$ cat src/rtl/serial_mult_sched_pkg.sv
// Shared types for the serial multiplier scheduler.
// Holds the operand width default, FSM states and round-robin pick.
package serial_mult_sched_pkg;

  localparam int W_DEF = 6;

  typedef enum logic [1:0] {
    IDLE,
    CLEAR,
    SHIFT,
    DONE
  } state_t;

  typedef logic client_t;

  // Lone requester wins; on a tie the client that was not served last wins
  function automatic client_t rr_pick(
    input logic    r0,
    input logic    r1,
    input client_t last
  );
    if (r0 && r1) return ~last;
    return r1 ? 1'b1 : 1'b0;
  endfunction

endpackage

$ cat src/rtl/serial_mult_sched_core.sv
// Shift-add accumulator: consumes one multiplier bit per enabled cycle.
// Multiplier bits arrive MSB first, so acc is doubled before each add.
module shift_add_core
  import serial_mult_sched_pkg::*;
#(
  parameter int W = W_DEF
) (
  input  logic           clk,
  input  logic           rst_n,
  input  logic           clr,
  input  logic           en,
  input  logic           xbit,
  input  logic [W-1:0]   y,
  output logic [2*W-1:0] acc
);

  logic [2*W-1:0] addend;

  assign addend = xbit ? {{W{1'b0}}, y} : '0;

  always_ff @(posedge clk or negedge rst_n) begin
    if (!rst_n) begin
      acc <= '0;
    end else if (clr) begin
      acc <= '0;
    end else if (en) begin
      acc <= (acc << 1) + addend;
    end
  end

endmodule

$ cat src/rtl/serial_mult_sched.sv
// Two-client round-robin scheduler around the shift-add core.
// Owns the FSM, operand registers and the registered handshakes.
module serial_mult_sched
  import serial_mult_sched_pkg::*;
#(
  parameter int W = W_DEF
) (
  input  logic                   clk,
  input  logic                   rst_n,
  input  logic                   req0,
  input  logic [W-1:0]           x0,
  input  logic [W-1:0]           y0,
  input  logic                   req1,
  input  logic [W-1:0]           x1,
  input  logic [W-1:0]           y1,
  output logic                   ack0,
  output logic                   ack1,
  output logic                   done0,
  output logic                   done1,
  output logic [2*W-1:0]         prod,
  output logic                   busy,
  output logic [$clog2(W+1)-1:0] bit_cnt
);

  localparam int CW = $clog2(W + 1);

  state_t         state;
  client_t        last;
  client_t        owner;
  client_t        win;
  logic [W-1:0]   xreg;
  logic [W-1:0]   yreg;
  logic [2*W-1:0] acc;

  assign win = rr_pick(req0, req1, last);

  shift_add_core #(.W(W)) u_core (
    .clk   (clk),
    .rst_n (rst_n),
    .clr   (state == CLEAR),
    .en    (state == SHIFT),
    .xbit  (xreg[W-1]),
    .y     (yreg),
    .acc   (acc)
  );

  // done is raised leaving DONE, so the IDLE cycle that follows carries
  // the valid product and may already accept the next job.
  always_ff @(posedge clk or negedge rst_n) begin
    if (!rst_n) begin
      state   <= IDLE;
      last    <= 1'b1;
      owner   <= 1'b0;
      xreg    <= '0;
      yreg    <= '0;
      ack0    <= 1'b0;
      ack1    <= 1'b0;
      done0   <= 1'b0;
      done1   <= 1'b0;
      prod    <= '0;
      busy    <= 1'b0;
      bit_cnt <= '0;
    end else begin
      ack0  <= 1'b0;
      ack1  <= 1'b0;
      done0 <= 1'b0;
      done1 <= 1'b0;
      unique case (state)
        IDLE: begin
          bit_cnt <= '0;
          busy    <= req0 | req1;
          if (req0 | req1) begin
            owner <= win;
            last  <= win;
            xreg  <= win ? x1 : x0;
            yreg  <= win ? y1 : y0;
            ack0  <= ~win;
            ack1  <= win;
            state <= CLEAR;
          end
        end
        CLEAR: begin
          bit_cnt <= '0;
          state   <= SHIFT;
        end
        SHIFT: begin
          xreg    <= xreg << 1;
          bit_cnt <= bit_cnt + CW'(1);
          if (bit_cnt == CW'(W - 1)) state <= DONE;
        end
        DONE: begin
          prod  <= acc;
          done0 <= ~owner;
          done1 <= owner;
          state <= IDLE;
        end
        default: state <= IDLE;
      endcase
    end
  end

endmodule

$ cat config.mk
export PLATFORM = asap7
export DESIGN_NAME = serial_mult_sched
export DESIGN_NICKNAME = d
export VERILOG_FILES = /design/src/rtl/serial_mult_sched_pkg.sv /design/src/rtl/serial_mult_sched_core.sv /design/src/rtl/serial_mult_sched.sv
export SDC_FILE = /design/constraint.sdc
export NUM_CORES = 1
export LEC_CHECK = 0
export BUFFER_PORTS_ARGS = -buffer_cell BUFx2_ASAP7_75t_R
export CAP_MARGIN = 20
export CORE_MARGIN = 1
export CORE_UTILIZATION = 58
export CORNER = BC
export DETAILED_ROUTE_END_ITERATION = 16
export PLACE_DENSITY_LB_ADDON = 0.15
export RECOVER_POWER = 50
export SLEW_MARGIN = 0
export SYNTH_ARGS = -nofsm -noshare
export SYNTH_HDL_FRONTEND = slang
export SYNTH_HIERARCHICAL = 1
export SYNTH_MINIMUM_KEEP_SIZE = 0
export SYNTH_SLANG_ARGS = --single-unit
$ cat constraint.sdc
# times in ps, capacitances in fF
create_clock -name clk -period 400 [get_ports clk]
set_input_delay 40 -clock clk [delete_from_list [all_inputs] [get_ports clk]]
set_output_delay 40 -clock clk [all_outputs]
set_load 1 [all_outputs]
==> results.txt, run 1 <==
* Mapped Cells: 292
- H-tree depth: 2
* Chain of cells forming the critical path: INVx1 -> AND3x1 -> FAx1 -> INVx1 -> AND5x1 -> OR3x2 -> OA31x2 -> XNOR2x1 -> AO21x1 -> AND2x2
- Max-capacitance violation count: 0
- Setup Slack @ Placement: 97.40 ps
- Final hold slack: 17.07 ps
- Summed over all failing endpoints, the final setup total negative slack is 0 ps.
* First-pass GRT wire length: 1.188 mm
- Final setup violation count: 0
* # resized after CTS: 0
- The total area inside the core boundary comes to 70.51 um^2.
- Largest clock skew in the final design: 4.009 ps
* Largest net degree at the start of global routing: 49
* Maximum number of buffers from clock root to sink: 2
* Area of the mapped netlist: 41.63 um^2
- Unique cell type count in the Yosys netlist: 38
- Data on the critical path is required at its endpoint by 429 ps.
* Largest cells by area after synthesis: DFFASRHQNx1_ASAP7_75t_R 44%, AND2x2_ASAP7_75t_R 6.3%, AO21x1_ASAP7_75t_R 4.8%
* Number of nets in the finished design: 405
- In this run the power density over the cells is 19890 nW/um^2.
* Ratio of routed vias to standard cells: 6.401
- Number of post-CTS setup repair buffers: 0
* Number of global-route vias before repair: 2695
* Seq/Total Area, Yosys: 43.71%
* Leading register cell type out of synthesis: DFFASRHQNx1_ASAP7_75t_R
- Total number of clock tree sinks: 48
- Share of the clock period used by the worst path after layout: 77.28%
- Mean post-synth cell area: 0.1426 um^2
- After Yosys synthesis, and, or, nand and nor cells account for 16.71% of the synthesized area.
* Total of hold buffers inserted after clock tree synthesis: 0
- For this configuration, the core starts out at a cell density of 59.04%.
- Clk Latency, worst-skew pair: 41 ps
* Adder and majority cell fraction of the synthesized area: 0.4904%
- Library cell appearing most often on the critical path: INVx1_ASAP7_75t_R
* Share of Yosys cell area claimed by the top area cell type: 43.71%
- The final-report hold violation count is 0.
- Outcome: complete, no violations
* Endpoint kind of the worst setup timing path: flip-flop
- On the worst path, the slowest cell contributes a delay of 50 ps.
- Grt total ovfl: 0
- Parity-gate share of the synthesized area counting xor and xnor cells: 3.958%
- For the pin with the worst max-slew slack, the measured transition is 160.2 ps.
- The floorplan step set the die width to 10.47 um.
- Port Buffers: 47
- After clock tree synthesis, the clock-pin slew on the worst setup and hold paths is 32 ps.
- For this run, design rule violations remaining after detail routing come to 0.
- Subtracting the final worst setup slack from the clock period gives 309.1 ps.
- Setup repair after global routing left no endpoint under its margin.
- For this run, the number of Yosys warnings is 33.
- Measured along the y axis, the die boundary spans 10.47 um.
- The HPWL after detailed placement is 539.8 um.
- Leakage: 23.02 nW
* Routability congestion estimate: 0.5379
- Based on the critical path, the design can be clocked at up to 3235 MHz.
* Data arrival time of the worst path: 338 ps
- The repair_antennas step left the layout with diodes totalling 0.
- Combinational family with the most area after synthesis: compound AO/OA/AOI/OAI gates
* Share of synthesized flip-flops with an asynchronous set or reset: 100.0%
- Top cell types by occurrence after synthesis: 48 x DFFASRHQNx1_ASAP7_75t_R, 45 x INVx1_ASAP7_75t_R, 30 x AND2x2_ASAP7_75t_R
* Vias: 2810
* Remaining antenna violation count after routing: 0
- Worst max-slew margin expressed relative to the limit: 49.94%
- Fill cells: 393
- The path class of the tightest hold or removal check is primary input to flip-flop.
- The first TritonRoute pass finished after 4 iterations.
- The slowest stage of the critical path is the DFFASRHQNx1_ASAP7_75t_R cell.
- The worst setup path is of the flip-flop to flip-flop kind.
- TritonCTS built the clock tree.
- Summed over all layers, the routed wires come to 701 um.
- # rows: 31
- Global routing consumed, over all layers together, 8.218% of the routing resources.
- The synthesized netlist devotes 26.23% of its cell area to compound gates.
- Area of all placed cells without fillers: 48.14 um^2
- Average routed wire per standard cell: 1.597 um
- Peak ir drop on the vdd network: 0.004249 V
* Most repeated cell in the gate-level netlist after synthesis: DFFASRHQNx1_ASAP7_75t_R
- Worst setup margin: 90.89 ps
* Final core utilization: 68.28%
- Layout-stage area growth over the synthesis result: 15.66%
- Violation count after the first detailed-route iteration: 62
- Library cell used as clock root buffer: BUFx2_ASAP7_75t_R
- The synthesized design contains 48 register bits.
- Number of pins exceeding their max-slew limit in the final report: 0
- Critical path startpoint category: flip-flop
* Register-to-register setup slack: 91 ps
- Cells with a size suffix above 1 make up 38.73% of the layout.
- Counting the buffers created by CTS gives 5.
- Instance area after placement: 47.40 um^2
- Of all nets on the critical path, the largest fanout is 17.
* Total Die Area: 109.6 um^2
* Cell type with the highest aggregate area in the netlist: DFFASRHQNx1_ASAP7_75t_R
- I/O pin count: 48
-- layout by cell type (no fill, tap or decap), drive strengths merged, types with 9 or more instances in the layout --
| cell type | netlist | final |
|---|---|---|
| OA21 | 17 | 17 |
| TIEHI | 2 | 48 |
| NAND2 | 9 | 9 |
| AO21 | 23 | 23 |
| DFFASRHQN | 48 | 48 |
| INV | 48 | 49 |
| OA211 | 16 | 16 |
| XNOR2 | 9 | 9 |
| AND2 | 31 | 31 |
| AND3 | 9 | 9 |
| BUF | 16 | 54 |
-- registers in the layout, summed over array words and instances (netlist names), 2 cells and up --
signal      cells
u_core/acc     12
state           2
bit_cnt         3
prod           12
yreg            6
xreg            6
-- stage by stage --
stage | cells | total power (W)
floorplan | 338 | 0.0008181
CTS | 439 | 0.0009607
global placement | 431 | 0.0008600
detailed placement | 431 | 0.0008676
finish | 439 | 0.0009576
global route | 439 | 0.0009950
-- kinds of logic (layout without fill, tap and decap cells) --
| family | Yosys count | count (layout) |
|---|---|---|
| AND/OR/NAND/NOR | 76 | 76 |
| XOR/XNOR | 10 | 10 |
| buffers and inverters | 64 | 103 |
| other | 2 | 48 |
| adder cells (fa/ha/maj) | 1 | 1 |
| AO/OA/AOI/OAI | 91 | 91 |
| flip-flops | 48 | 48 |
-- power breakdown --
part           total [W]  internal, W  switching (W)  leakage (nW)
sequential      0.000337     0.000270      0.0000670          5.30
combinational   0.000524     0.000266       0.000257          17.2
clock          0.0000965    0.0000387      0.0000579         0.538
total           0.000958     0.000575       0.000382          23.0
-- critical path, delay by kind of cell, from the launching register on --
family                     cells  cell delay [ps]
AOI/OAI and AO/OA              2               42
xor gates and xnor gates       1               16
buffers and inverters          2               61
adders and majority gates      1               24
DFF                            1               50
and+or+nand+nor                4              101
-- area by class of cell --
cell class | count | area [um^2] | share of cell area, %
clock buffers | 7 | 0.6707 | 1.393
clock inverters | 1 | 0.07290 | 0.1514
inverters | 48 | 2.143 | 4.452
multi-input cells | 178 | 19.73 | 40.98
flip-flops and latches | 48 | 18.20 | 37.80
well taps | 62 | 1.808 | 3.755
tie cells | 48 | 2.100 | 4.361
repair buffers | 47 | 3.426 | 7.117
-- path summary, 6_finish.rpt --
kind                                          start                        end  depth (start not counted)
worst min-delay path                           req0           last$_DFFE_PN1P_                          3
worst max register to register  xreg[5]$_DFFE_PN0P_  u_core/acc[7]$_DFFE_PN0P_                         10
worst max-delay path            xreg[5]$_DFFE_PN0P_  u_core/acc[7]$_DFFE_PN0P_                         10
max in group asynchronous                     rst_n           last$_DFFE_PN1P_                          1
worst min register to register     busy$_DFFE_PN0P_           busy$_DFFE_PN0P_                          1
min in group asynchronous                     rst_n        prod[8]$_DFFE_PN0P_                          1
-- metal layers --
metal  wire [um]  GRT usage [%]  up-vias
M1             -              -     1094
M2           247          16.60     1537
M3           374          18.34      154
M4            66          3.380       25
M5            12          1.530        0
M6             0              0        0
M7             0              0        -
Power figures use the tool's default switching activity.
==> run 2, diff against run 1 <==
--- a/config.mk
+++ b/config.mk
@@ -8,7 +8,7 @@
 export BUFFER_PORTS_ARGS = -buffer_cell BUFx2_ASAP7_75t_R
 export CAP_MARGIN = 20
 export CORE_MARGIN = 1
-export CORE_UTILIZATION = 58
+export CORE_UTILIZATION = 52
 export CORNER = BC
 export DETAILED_ROUTE_END_ITERATION = 16
 export PLACE_DENSITY_LB_ADDON = 0.15
==> constraint.sdc (replaced) <==
# times in ps, capacitances in fF
create_clock -name clk -period 275 [get_ports clk]
set_input_delay 27.5 -clock clk [delete_from_list [all_inputs] [get_ports clk]]
set_output_delay 27.5 -clock clk [all_outputs]
set_load 1 [all_outputs]
==> results.txt, run 2 (synthesis gave the netlist of run 1 again) <==
- The fmax was 3751 MHz (+16%).
- Number of nets in the finished design: 410 (+1.2%)
- The number of cells in the finished layout apart from fillers is 446 (+1.6%).
- The violation count after the first detailed-route iteration was 62 (unchanged).
* Reg area: 18.20 um^2 (unchanged)
- Sum of routed wire length over all layers: 687 um (-2.0%)
* Most common library cell in the layout ignoring fill and taps: BUFx2_ASAP7_75t_R
- Total clock buffers created by CTS: 5 (unchanged)
- Initial core utilization: 54.07% (-5.0 points)
- Share of the clock period used by the worst path after layout: 96.93% (+20 points)
* First-pass GRT wire length: 1.175 mm (-1.1%)
* Regs by FF count: prod (12), u_core/acc (12)
- The number of sinks on the clock net came to 48 (unchanged).
* CP Data Required Time: 305 ps (-123 ps)
- The worst path setup slack after routing is 8.434 ps (-82.45 ps).
- The clock transition time at the flip-flop clock pins of the worst setup and hold paths is 34 ps (+3 ps).
- The number of primary I/O pins was 48 (unchanged).
- Pre-Repair DR Iteration Count: 4 (unchanged)
- The number of input and output port buffers inserted is 47 (unchanged).
- In this run the worst hold path is classified as primary input to asynchronous set/reset pin.
- Ant diodes: 0 (unchanged)
- The via total after detailed routing is 2840 (+1.1%).
- Max-capacitance violation count: 0 (unchanged)
- Chain of cells forming the critical path: INVx1 -> AND2x2 -> FAx1 -> INVx1 -> AND5x1 -> OR3x2 -> NAND2x1 -> AND2x2 -> AND4x1 -> AO221x2
- The placement row count came to 32 (+3.2%).
- Fill cells: 433 (+10%)
- HPWL after DPL: 528.7 um (-2.1%)
- H-tree depth: 2 (unchanged)
- The final number of max-transition violations came to 0 (unchanged).
- Post-layout total power: 0.001390 W (+45%)
* Number of global-route vias before repair: 2683 (-0.45%)
* Drc violations: 0 (unchanged)
* Combined area of the multi-input logic cells: 19.74 um^2 (about the same)
- Final critical path time including I/O delays and setup: 266.6 ps (-42.55 ps)
- The worst voltage drop across the vdd grid came to 0.005718 V (+35%).
* Endpoint kind of the worst setup timing path: flip-flop
* Setup Slack @ Placement: 15.17 ps (-82.22 ps)
* Critical path startpoint category: flip-flop
- Largest clock skew in the final design: 4.433 ps (+0.4246 ps)
- Leakage: 23.23 nW (+0.92%)
* Total Die Area: 119.8 um^2 (+9.3%)
* Longest individual stage delay on the worst path: 50 ps (about the same)
- The share of cells above drive strength 1 is 39.79% (+1.1 points).
* Remaining antenna violation count after routing: 0 (unchanged)
* Pwr Density: 28660 nW/um^2 (+44%)
- Most frequent cells in the layout: 54 x BUFx2_ASAP7_75t_R, 48 x DFFASRHQNx1_ASAP7_75t_R, 48 x TIEHIx1_ASAP7_75t_R
- Ratio of routed vias to standard cells: 6.368 (-0.52%)
- Count of final hold-check violations: 0 (unchanged)
- Clk Latency, worst-skew pair: 43 ps (+2 ps)
- The area growth from synthesis to layout is 16.53%.
- The slowest stage of the critical path belongs to the cell DFFASRHQNx1_ASAP7_75t_R.
* Largest net degree at the start of global routing: 49 (unchanged)
- The post-route core utilization came to 63.01% (-5.3 points).
- The global placer's final weighted congestion came to 0.5620 (+4.5%).
- The global routing usage summed across all routing layers was 7.316% (-0.90 points).
* Crit Path Class: flip-flop to flip-flop
- Worst R2R Path Depth: 10 (unchanged)
- The run finished with clean final reports.
* RSZ-0062 raised after global routing: no
* Final setup violation count: 0 (unchanged)
* Maximum number of buffers from clock root to sink: 2 (unchanged)
- The relative slew slack was 47.69% (-2.3 points).
- The count of placed standard cells including taps came to 437 (+1.4%).
* Horizontal die dimension: 10.95 um (+4.5%)
* Grt total ovfl: 0 (unchanged)
* Area of the core: 76.98 um^2 (+9.2%)
- Average routed wire per standard cell: 1.540 um (-3.5%)
* Least-Margin Pin Slew: 167.4 ps (+7.201 ps)
- The largest driver fanout on the critical path was 4 (-13).
- The sum of negative setup slack came to 0 ps (unchanged).
- The die extent in y came to 10.95 um (+4.5%).
* Data arrival time of the worst path: 297 ps (-41 ps)
- The number of post-CTS setup repair buffers is 0 (unchanged).
* TritonCTS clock tree: done
- Library cell used as clock root buffer: BUFx2_ASAP7_75t_R
run 2: final timing paths:
| path | from | end | slack (ps) |
|---|---|---|---|
| max | xreg[5]$_DFFE_PN0P_ | u_core/acc[9]$_DFFE_PN0P_ | 8 |
| min | rst_n | ack0$_DFF_PN0_ | 6 |
| max reg2reg | xreg[5]$_DFFE_PN0P_ | u_core/acc[9]$_DFFE_PN0P_ | 8 |
| min reg2reg | busy$_DFFE_PN0P_ | busy$_DFFE_PN0P_ | 38 |
| max in group asynchronous | rst_n | last$_DFFE_PN1P_ | 199 |
| min in group clk | y0[0] | yreg[0]$_DFFE_PN0P_ | 6 |
run 2: worst max-delay path, delay by kind of cell (launching register included):
kind                     cells  cell delay [ps]
AND/OR/NAND/NOR              6              133
flip-flops                   1               50
buffers and inverters        2               30
adder cells (fa/ha/maj)      1               24
AO/OA/AOI/OAI                1               16
run 2: per-stage QoR:
step           cell area [um^2]  hold WS [ps]
2_1_floorplan             43.73         1.708
3_3_place_gp              47.82         38.33
3_5_place_dp              47.82         38.76
4_1_cts                   48.45         1.566
5_1_grt                   48.51         3.609
6_report                  48.51         5.718
run 2: metal layers:
metal	routed length (um)	part of all wire (%)	up-vias	track usage, %
M1	-	-	1105	-
M3	340	49	160	15.24
M4	71	10	31	3.224
M5	25	3.6	0	2.105
M7	0	0	-	0
M6	0	0	0	0
M2	249	36	1544	15.13
run 2: final cells by class:
cell class	count	share of cell area, %
Tap cell	64	3.847
Tie cell	48	4.328
Timing Repair Buffer	52	7.905
Inverter	48	4.418
Clock buffer	5	0.7514
Multi-Input combinational cell	178	40.70
Clock inverter	3	0.5410
Sequential cell	48	37.51
run 2: power breakdown:
group          internal (W)  leakage, nW  switching (W)
logic              0.000397         17.5       0.000392
registers          0.000393         5.30      0.0000815
clock network     0.0000332        0.413      0.0000931
total              0.000823         23.2       0.000567
run 2: timing repair:
item / CTS / global route
resized for setup: 0 / 0
hold buffers: 0 / 1
hold endpoints to repair: 0 / 1
